### config.mk
export PLATFORM = ihp-sg13g2
export DESIGN_NAME = uart_prog_loader_flat
export DESIGN_NICKNAME = d
export VERILOG_FILES = /design/src/rtl/uart_prog_loader_if.sv /design/src/rtl/uart_prog_loader.sv /design/src/flat_wrapper.sv
export SDC_FILE = /design/constraint.sdc
export NUM_CORES = 1
export LEC_CHECK = 0
export BUFFER_PORTS_ARGS = -buffer_cell sg13g2_buf_2
export CAP_MARGIN = 5
export CORE_MARGIN = 20
export CORE_UTILIZATION = 55
export CTS_BUF_LIST = sg13g2_buf_4 sg13g2_buf_8
export DETAILED_ROUTE_END_ITERATION = 8
export HOLD_SLACK_MARGIN = 0.03
export MAX_ROUTING_LAYER = Metal4
export PLACE_DENSITY = 0.78
export SYNTH_ARGS = -nofsm -noshare
export SYNTH_HDL_FRONTEND = slang
export SYNTH_SLANG_ARGS = --single-unit
### constraint.sdc
create_clock -name clock -period 1.55 [get_ports clock]
set_input_delay 0.31 -clock clock [delete_from_list [all_inputs] [get_ports clock]]
set_output_delay 0.31 -clock clock [all_outputs]
set_load 0.005 [all_outputs]
### src/rtl/uart_prog_loader_if.sv
// ---------------------------------------------------------------------------
// uart_prog_loader_if
//
// Purpose : write-side bus of the UART program loader. The loader drives a
//           word address, an assembled 32-bit word, a one-cycle write strobe
//           and a sticky "download complete" flag toward the program memory.
//
// Signals :
//   upg_adr_o   [14:0]  word address; bit 14 selects the memory downstream
//   upg_dat_o   [31:0]  assembled little-endian word
//   upg_wen_o           one-cycle write strobe for upg_adr_o/upg_dat_o
//   upg_done_o          download complete (sticky until reset or hold)
//
// Modports: master = loader side (drives everything), slave = memory side.
// ---------------------------------------------------------------------------
interface uart_prog_loader_if;
   logic [14:0] upg_adr_o;
   logic [31:0] upg_dat_o;
   logic        upg_wen_o;
   logic        upg_done_o;

   modport master (
      output upg_adr_o,
      output upg_dat_o,
      output upg_wen_o,
      output upg_done_o
   );

   modport slave (
      input upg_adr_o,
      input upg_dat_o,
      input upg_wen_o,
      input upg_done_o
   );
endinterface

### src/rtl/uart_prog_loader.sv
// ---------------------------------------------------------------------------
// uart_prog_loader
//
// Purpose : receives an 8N1 UART byte stream (LSB first), packs every four
//           accepted bytes little-endian into a 32-bit word and writes it to
//           consecutive word addresses starting at 0. The download ends when
//           the line stays idle for TIMEOUT_CLKS cycles after at least one
//           byte, or after the word at address 0x7FFF has been written.
//
// Parameters:
//   CLKS_PER_BIT  clock cycles per UART bit (4 or more)
//   TIMEOUT_CLKS  idle cycles that end a download
//
// Ports   :
//   clock        single clock, rising edge
//   rst          asynchronous active-low reset
//   upg_rst_i    active-high loader hold; clears the loader synchronously
//   upg_rx_i     asynchronous serial input, idles high
//   frame_err_o  sticky flag: a stop bit was sampled low
//   upg_bus      write bus toward program memory (master modport)
// ---------------------------------------------------------------------------
module uart_prog_loader #(
   parameter int unsigned CLKS_PER_BIT = 100,
   parameter int unsigned TIMEOUT_CLKS = 1000000
) (
   input  logic               clock,
   input  logic               rst,
   input  logic               upg_rx_i,
   input  logic               upg_rst_i,
   output logic               frame_err_o,
   uart_prog_loader_if.master upg_bus
);

   localparam int unsigned CNT_W = (CLKS_PER_BIT > 2) ? $clog2(CLKS_PER_BIT) : 2;
   localparam int unsigned TMO_W = $clog2(TIMEOUT_CLKS + 1);

   localparam logic [CNT_W-1:0] BIT_LAST  = CNT_W'(CLKS_PER_BIT - 1);
   localparam logic [CNT_W-1:0] HALF_LAST = CNT_W'(CLKS_PER_BIT / 2 - 1);
   localparam logic [TMO_W-1:0] TMO_LIMIT = TMO_W'(TIMEOUT_CLKS);
   localparam logic [14:0]      ADR_LAST  = 15'h7FFF;

   typedef enum logic [1:0] {
      IDLE,
      START,
      DATA,
      STOP
   } rx_state_t;

   rx_state_t state;
   rx_state_t state_next;

   logic             rx_meta;
   logic             rx_sync;
   logic [CNT_W-1:0] clk_cnt;
   logic [2:0]       bit_cnt;
   logic [7:0]       shift_q;
   logic [1:0]       byte_cnt;
   logic             got_byte;
   logic [TMO_W-1:0] tmo_cnt;
   logic [14:0]      adr_q;
   logic [31:0]      dat_q;
   logic             wen_q;
   logic             done_q;
   logic             err_q;

   logic             clk_cnt_clr;
   logic             start_seen;
   logic             bit_sample;
   logic             stop_sample;

   // Receiver state register. The hold input and a finished download both
   // force IDLE through state_next, so only the async reset lives here.
   always_ff @(posedge clock or negedge rst) begin
      if (!rst) begin
         state <= IDLE;
      end else begin
         state <= state_next;
      end
   end

   // Next-state and sampling strobes. START waits half a bit so that every
   // later sample lands mid-bit; a high line at that point was a glitch.
   // The bit timer is held at zero while idle so each frame starts cleanly.
   always_comb begin
      state_next  = state;
      clk_cnt_clr = 1'b0;
      start_seen  = 1'b0;
      bit_sample  = 1'b0;
      stop_sample = 1'b0;
      case (state)
         IDLE: begin
            clk_cnt_clr = 1'b1;
            if (!rx_sync) begin
               state_next = START;
               start_seen = 1'b1;
            end
         end
         START: begin
            if (clk_cnt == HALF_LAST) begin
               clk_cnt_clr = 1'b1;
               state_next  = rx_sync ? IDLE : DATA;
            end
         end
         DATA: begin
            if (clk_cnt == BIT_LAST) begin
               clk_cnt_clr = 1'b1;
               bit_sample  = 1'b1;
               if (bit_cnt == 3'd7) begin
                  state_next = STOP;
               end
            end
         end
         STOP: begin
            if (clk_cnt == BIT_LAST) begin
               clk_cnt_clr = 1'b1;
               stop_sample = 1'b1;
               state_next  = IDLE;
            end
         end
         default: begin
            state_next = IDLE;
         end
      endcase
      if (upg_rst_i || done_q) begin
         state_next  = IDLE;
         start_seen  = 1'b0;
         bit_sample  = 1'b0;
         stop_sample = 1'b0;
      end
   end

   // Datapath: synchronizer, bit timer, shift register, word assembly,
   // address/strobe generation and the idle timeout. The hold input clears
   // the same state as the async reset, one edge after it is seen high.
   // The write strobe is registered so it appears the cycle after the stop
   // sample, and the address advances on the edge that ends the strobe.
   always_ff @(posedge clock or negedge rst) begin
      if (!rst) begin
         rx_meta  <= 1'b1;
         rx_sync  <= 1'b1;
         clk_cnt  <= '0;
         bit_cnt  <= '0;
         shift_q  <= '0;
         byte_cnt <= '0;
         got_byte <= 1'b0;
         tmo_cnt  <= '0;
         adr_q    <= '0;
         dat_q    <= '0;
         wen_q    <= 1'b0;
         done_q   <= 1'b0;
         err_q    <= 1'b0;
      end else if (upg_rst_i) begin
         rx_meta  <= 1'b1;
         rx_sync  <= 1'b1;
         clk_cnt  <= '0;
         bit_cnt  <= '0;
         shift_q  <= '0;
         byte_cnt <= '0;
         got_byte <= 1'b0;
         tmo_cnt  <= '0;
         adr_q    <= '0;
         dat_q    <= '0;
         wen_q    <= 1'b0;
         done_q   <= 1'b0;
         err_q    <= 1'b0;
      end else begin
         rx_meta <= upg_rx_i;
         rx_sync <= rx_meta;
         wen_q   <= 1'b0;

         if (clk_cnt_clr) begin
            clk_cnt <= '0;
         end else begin
            clk_cnt <= clk_cnt + 1'b1;
         end

         if (start_seen) begin
            bit_cnt <= '0;
         end else if (bit_sample) begin
            shift_q <= {rx_sync, shift_q[7:1]};
            bit_cnt <= bit_cnt + 1'b1;
         end

         if (stop_sample) begin
            if (rx_sync) begin
               dat_q[{byte_cnt, 3'b000} +: 8] <= shift_q;
               byte_cnt <= byte_cnt + 1'b1;
               got_byte <= 1'b1;
               wen_q    <= (byte_cnt == 2'd3);
            end else begin
               err_q <= 1'b1;
            end
         end

         // The last address ends the download instead of wrapping to 0.
         if (wen_q) begin
            if (adr_q == ADR_LAST) begin
               done_q <= 1'b1;
            end else begin
               adr_q <= adr_q + 1'b1;
            end
         end

         // Idle timeout only runs once something has been received; a
         // partial word left at timeout is dropped without a strobe.
         if (start_seen) begin
            tmo_cnt <= '0;
         end else if ((state == IDLE) && got_byte && !done_q) begin
            if (tmo_cnt == TMO_LIMIT) begin
               done_q   <= 1'b1;
               byte_cnt <= '0;
            end else begin
               tmo_cnt <= tmo_cnt + 1'b1;
            end
         end
      end
   end

   assign upg_bus.upg_adr_o  = adr_q;
   assign upg_bus.upg_dat_o  = dat_q;
   assign upg_bus.upg_wen_o  = wen_q;
   assign upg_bus.upg_done_o = done_q;
   assign frame_err_o        = err_q;

endmodule

### src/flat_wrapper.sv
// flat-port wrapper written by rule: the top's interface ports become plain ports
module uart_prog_loader_flat 
#(
   parameter int unsigned CLKS_PER_BIT = 100,
   parameter int unsigned TIMEOUT_CLKS = 1000000
)
  (clock, rst, upg_rx_i, upg_rst_i, frame_err_o, upg_bus_upg_adr_o, upg_bus_upg_dat_o, upg_bus_upg_wen_o, upg_bus_upg_done_o);
  uart_prog_loader_if upg_bus_i ();
  input  logic clock;
  input  logic rst;
  input  logic upg_rx_i;
  input  logic upg_rst_i;
  output logic frame_err_o;
  output wire logic [$bits(upg_bus_i.upg_adr_o)-1:0] upg_bus_upg_adr_o;
  output wire logic [$bits(upg_bus_i.upg_dat_o)-1:0] upg_bus_upg_dat_o;
  output wire logic [$bits(upg_bus_i.upg_wen_o)-1:0] upg_bus_upg_wen_o;
  output wire logic [$bits(upg_bus_i.upg_done_o)-1:0] upg_bus_upg_done_o;
  assign upg_bus_upg_adr_o = upg_bus_i.upg_adr_o;
  assign upg_bus_upg_dat_o = upg_bus_i.upg_dat_o;
  assign upg_bus_upg_wen_o = upg_bus_i.upg_wen_o;
  assign upg_bus_upg_done_o = upg_bus_i.upg_done_o;
  uart_prog_loader #(.CLKS_PER_BIT(CLKS_PER_BIT), .TIMEOUT_CLKS(TIMEOUT_CLKS)) u_core (.clock(clock), .rst(rst), .upg_rx_i(upg_rx_i), .upg_rst_i(upg_rst_i), .frame_err_o(frame_err_o), .upg_bus(upg_bus_i));
endmodule
==> impl_metrics.json, run 1 <==
{
  "hold_start": "upg_rx_i",
  "dp.cells": 507,
  "drv_fanout": 1,
  "post_drt_wl_per_cell_um": 25.7,
  "p_per_area_nw_per_um2": 513,
  "hold_buffers": 0,
  "cts_setup_buffers": 0,
  "startpoint": "u_core.upg_bus.upg_done_o",
  "cts.sinks": 95,
  "clk-insertion-delay-late_ns": 0.33,
  "io_pins": 54,
  "synth-main-ff-cell": "dfrbpq_1",
  "port_buffers": 53,
  "tap_cells": 0,
  "final_nets": 530,
  "crit_fanout": 7,
  "cts_tree": "built",
  "whs_path_depth": 2,
  "worstMarginPinSlew_ns": 0.346,
  "holdWs_ns": 0.0846,
  "violations": "fanout limit",
  "ir_drop_mv": 8.94,
  "end_kind": "flop",
  "setup_tns_ns": 0,
  "required_ns": 1.75,
  "status": "complete, but fails checks",
  "skew_ns": 0.00415,
  "numCtsBuffers": 17,
  "overflow": 0,
  "antenna_found_initial": 0,
  "finalCriticalPeriod_ns": 1.37,
  "clk_pin_slew_worst_paths_ns": 0.03,
  "synth.distinct_cells": 36,
  "placed_area_um2": 8870,
  "root_buffer": "buf_4",
  "synth_top_area_cell": "dfrbpq_1",
  "synth_area_leaders": "dfrbpq_1, mux2_1, and2_1",
  "track_usage_pct": 9.84,
  "period_share_pct": 88.6,
  "pre_cts_slack_ns": 0.144,
  "cap_violations": 0,
  "setup_slack_ns": 0.177,
  "syn2layout_area_growth_pct": 10.3,
  "num_rows": 31,
  "drt-initial-drc-count": 109,
  "max_freq_mhz": 728,
  "r2r-start": "u_core.upg_bus.upg_done_o",
  "rsz0062_at_grt": "false",
  "r2r.worst_path.cells": 6,
  "first_pass_iters": 4,
  "hpwl_um": 10500,
  "clock_path_buffers": 2,
  "layout_commonest_cell": "dfrbpq_1",
  "drive_above_1_share_pct": 16.8,
  "vias": 3266,
  "most-common-layout-cells": "dfrbpq_1, buf_2, nor2_1, and2_1, buf_1",
  "slew_headroom_pct": 86.2,
  "syn_avg_cell_area_um2": 19.0,
  "finalSetupViolCount": 0,
  "synth_cells": 443,
  "start_util_pct": 58.1,
  "yosys_register_bits": 95,
  "die_w_um": 164,
  "antenna_cells": 0,
  "cp.arrival_ns": 1.58,
  "ys_seq_area_share_pct": 55.4,
  "start_kind": "flop",
  "vias_per_cell": 6.22,
  "path_class": "reg2reg",
  "chipHeight_um": 164,
  "wirelength_um": 13500,
  "grt_pass1_wl_um": 21800,
  "finalInstanceArea_um2": 9270,
  "min_path_type": "in2reg",
  "dieArea_um2": 26800,
  "p_leak_nw": 376,
  "fin_cells": 525,
  "netlist_area_um2": 8400,
  "grt_pass1_vias": 3389,
  "yosys_warnings": 1,
  "antenna_left": 0,
  "drc": 0,
  "post_cts_resized": 0,
  "core_um2": 14500,
  "hold_viol": 0,
  "synth_top_area_share_pct": 55.4,
  "grt_max_degree": 17,
  "cts-htree-levels": 4,
  "gp_congestion": 0.615,
  "slew_viol_final": 0,
  "synth.net_count": 447
}
-- area by class of cell --
cell class              count  area [µm²]
clock buffers              17         392
clock inverters             1        5.44
fillers                   703        5190
inverters                  14        81.6
multi-input cells         304        3320
flip-flops and latches     95        4650
repair buffers             94         813
-- routing by layer --
metal   routed length (µm)  up-vias  share of wire, %  global-route usage, %
Metal1                   -     1759                 -                      -
Metal5                   0        -                 0                      -
Metal2                7300     1449                54                   17.8
Metal3                5910       58                44                   11.3
Metal4                 296        0               2.2                 0.0171
-- synthesized netlist by cell type, types with 6 or more instances --
| library cell | n |
|---|---|
| mux2_1 | 33 |
| a21oi_1 | 25 |
| nor2_1 | 41 |
| nand3_1 | 15 |
| inv_1 | 13 |
| nor3_1 | 16 |
| nor2b_1 | 7 |
| o21ai_1 | 9 |
| nand2_1 | 25 |
| and2_1 | 41 |
| xnor2_1 | 20 |
| nand4_1 | 16 |
| buf_4 | 6 |
| buf_1 | 12 |
| dfrbpq_1 | 95 |
| xor2_1 | 9 |
| buf_2 | 8 |
| and4_1 | 9 |
-- stage by stage --
| step | power, mW | utilization (%) |
|---|---|---|
| after floorplan | 3.39 | - |
| after global placement | 3.44 | 61.4 |
| after detailed placement | 3.44 | 61.4 |
| after CTS | 4.79 | 64.1 |
| after global routing | 4.89 | 64.1 |
| final | 4.76 | 64.1 |
-- critical path, cell delays in order, from the launching register on --
cell	delay [ns]
dfrbpq_1	0.24
nor3_2	0.20
and4_1	0.28
nand4_1	0.13
buf_1	0.16
or3_1	0.16
a21oi_2	0.07
-- flip-flops by register name, summed over array words and instances, names as in the netlist --
register	cells
u_core.byte_cnt	2
u_core.upg_bus.upg_dat_o	32
u_core.upg_bus.upg_adr_o	15
u_core.rx_sync	1
u_core.state	2
u_core.got_byte	1
u_core.rx_meta	1
u_core.upg_bus.upg_wen_o	1
u_core.frame_err_o	1
u_core.tmo_cnt	20
u_core.upg_bus.upg_done_o	1
u_core.bit_cnt	3
u_core.shift_q	8
u_core.clk_cnt	7
-- final timing paths --
path | to | slack, ns
setup / recovery | u_core.tmo_cnt[19] | 0.18
hold / removal | u_core.rx_meta | 0.08
setup reg to reg | u_core.tmo_cnt[19] | 0.18
hold reg to reg | u_core.rx_sync | 0.26
max in group asynchronous | u_core.tmo_cnt[11] | 0.86
min in group asynchronous | u_core.upg_bus.upg_dat_o[5] | 0.31
-- power by group --
| part | internal, mW | switching [mW] | total (mW) |
|---|---|---|---|
| registers | 3.32 | 0.00301 | 3.32 |
| logic | 0.0231 | 0.0642 | 0.0873 |
| clock network | 0.779 | 0.573 | 1.35 |
| total | 4.12 | 0.640 | 4.76 |
-- kinds of logic (layout without fill, tap and decap cells) --
| group | Yosys count | count (layout) | synth area share [%] |
|---|---|---|---|
| AOI/OAI and AO/OA | 42 | 42 | 4.97 |
| xor gates and xnor gates | 29 | 29 | 5.01 |
| buffers and inverters | 44 | 126 | 5.03 |
| DFF | 95 | 95 | 55.4 |
| muxes | 33 | 33 | 7.13 |
| and+or+nand+nor | 200 | 200 | 22.5 |
(Power assumes the default switching activity.)
==> run 2, diff against run 1 <==
Clock period 1.55 ns to 1.3 ns, I/O delays scaled along.
==> run 2 against run 1 <==
The run still ends with fanout limit unresolved. First-iteration DRC count up 5.5%. Count of clock-buffer cells in the layout stayed put. Setup slack worse by 0.11 ns. Clock skew is 0.00096 ns higher. Clock power up 19%. Global-route usage increased by 0.27 points. Via count grew 3.4%. Maximum frequency grew 11%. Final cell count increased by 3.2%. Critical path depth is the same. Utilization grew 1.1 points. Flip-flop and latch count unchanged. Largest power group unchanged.
==> impl_metrics.json, run 2 (same netlist as run 1, synthesis figures left out) <==
{
  "layout_commonest_cell": "dfrbpq_1",
  "cts.sinks": 95,
  "path_class": "reg2reg",
  "r2r-start": "u_core.state[1]",
  "combPwrFrac_pct": 2.0,
  "ff_latch_area_um2": 4650,
  "syn2layout_area_growth_pct": 12.2,
  "cap_violations": 0,
  "drive_above_1_share_pct": 17.7,
  "skew_ns": 0.00511,
  "finalSetupViolCount": 0,
  "crit_fanout": 8,
  "fillers": 702,
  "clk_pin_slew_worst_paths_ns": 0.04,
  "clk-insertion-delay-late_ns": 0.33,
  "min_path_type": "in2reg",
  "worstMarginPinSlew_ns": 0.322,
  "status": "complete, but fails checks",
  "grt_pass1_vias": 3500,
  "hold_start": "upg_rst_i",
  "dp.cells": 520,
  "drv_fanout": 1,
  "clkPwrFrac_pct": 28.3,
  "p_int_mw": 4.91,
  "track_usage_pct": 10.1,
  "chipHeight_um": 164,
  "clock_path_buffers": 2,
  "setup_slack_ns": 0.0631,
  "cts-htree-levels": 4,
  "antenna_left": 0,
  "grt_max_degree": 17,
  "holdWs_ns": 0.217,
  "p_total_mw": 5.67,
  "cts_tree": "built",
  "pre_cts_slack_ns": 0.0123,
  "fin_util_pct": 65.2,
  "final_nets": 547,
  "whs_path_depth": 3,
  "die_w_um": 164,
  "worstHoldEndpoint": "u_core.state[0]",
  "overflow": 0,
  "dieArea_um2": 26800,
  "antenna_found_initial": 0,
  "p_leak_nw": 367,
  "drc": 0,
  "start_util_pct": 58.1,
  "r2r.worst_path.cells": 6,
  "end_kind": "flop",
  "tap_cells": 0,
  "finalInstanceArea_um2": 9420,
  "p_per_area_nw_per_um2": 602,
  "slew_headroom_pct": 87.2,
  "hold_viol": 0,
  "switching_power_uw": 757,
  "period_share_pct": 95.1,
  "io_pins": 54,
  "seqPwrFrac_pct": 69.7,
  "violations": "fanout limit",
  "start_kind": "flop",
  "setup_tns_ns": 0,
  "num_rows": 31,
  "first_pass_iters": 4,
  "placed_area_um2": 8970,
  "slew_viol_final": 0,
  "swShare_pct": 13.3,
  "max_freq_mhz": 808,
  "core_um2": 14500,
  "required_ns": 1.52,
  "r2r_setup_slack_ns": 0.06,
  "post_drt_wl_per_cell_um": 25.4,
  "antenna_cells": 0,
  "root_buffer": "buf_4",
  "vias": 3378,
  "fin_cells": 542,
  "most-common-layout-cells": "dfrbpq_1, buf_2, buf_1",
  "ir_drop_mv": 14.5,
  "drt-initial-drc-count": 115,
  "port_buffers": 53,
  "vias_per_cell": 6.23,
  "finalCriticalPeriod_ns": 1.24,
  "largest_register_ffs": 32,
  "gp_congestion": 0.623,
  "grt_pass1_wl_um": 22400,
  "multi_input_area_um2": 3320,
  "numCtsBuffers": 17,
  "hpwl_um": 10600,
  "wirelength_um": 13800,
  "cp.arrival_ns": 1.46,
  "rr_endpoint": "u_core.upg_bus.upg_dat_o[18]"
}
-- run 2: changes by cell type in the layout (fill, tap and decap cells not counted) --
cell	previous run	this run
dlygate4sd3_1	0	1
buf_4	3	4
buf_2	55	62
buf_1	36	44
-- run 2: power groups by stage --
stage	registers [mW]	clock network [mW]	logic, mW
6_report	3.96	1.60	0.112
2_1_floorplan	4.00	0	0.0407
3_3_place_gp	4.00	0	0.106
3_5_place_dp	4.00	0	0.111
4_1_cts	3.95	1.64	0.113
5_1_grt	3.95	1.74	0.124
-- run 2: how the worst max path moves through the flow --
stage | from | cells past startpoint | slack [ns] | to
after global placement | upg_rst_i | 7 | 0.06 | u_core.upg_bus.upg_dat_o[25]
after global routing | u_core.state[1] | 6 | -0.04 | u_core.upg_bus.upg_dat_o[13]
after floorplan | u_core.upg_bus.upg_done_o | 7 | 0.13 | u_core.tmo_cnt[17]
final | u_core.state[1] | 6 | 0.06 | u_core.upg_bus.upg_dat_o[18]
after CTS | u_core.state[1] | 6 | 0.05 | u_core.upg_bus.upg_dat_o[13]
after detailed placement | upg_rst_i | 8 | 0.01 | u_core.upg_bus.upg_dat_o[25]
-- run 2: repair_timing --
| item | in CTS | in global routing |
|---|---|---|
| setup buffers | 0 | 3 |
| setup endpoints to repair | 0 | 32 |
| gates resized for setup | 0 | 3 |
| hold buffers | 1 | 0 |
| endpoints found under the hold margin | 1 | 0 |
-- run 2: metal layers --
| metal | global-route usage, % | up-vias | share of wire (%) | routed length [µm] |
|---|---|---|---|---|
| Metal1 | - | 1794 | - | - |
| Metal4 | 0 | 0 | 3.0 | 414 |
| Metal5 | - | - | 0 | 0 |
| Metal2 | 18.8 | 1505 | 53 | 7340 |
| Metal3 | 11.2 | 79 | 44 | 5990 |
-- run 2: cell type report --
class,count,area share [%]
sequential,95,49.4
multi-input combinational,304,35.3
clock buffer,17,4.16
timing repair buffer,111,10.2
clock inverter,1,0.0578
inverter,14,0.867
-- run 2: worst max-delay path, cell delays in order, from the launching register on --
cell      delay [ns]
dfrbpq_1        0.22
inv_1           0.09
nor3_2          0.23
nand4_1         0.15
buf_2           0.18
mux2_1          0.16
and2_1          0.08
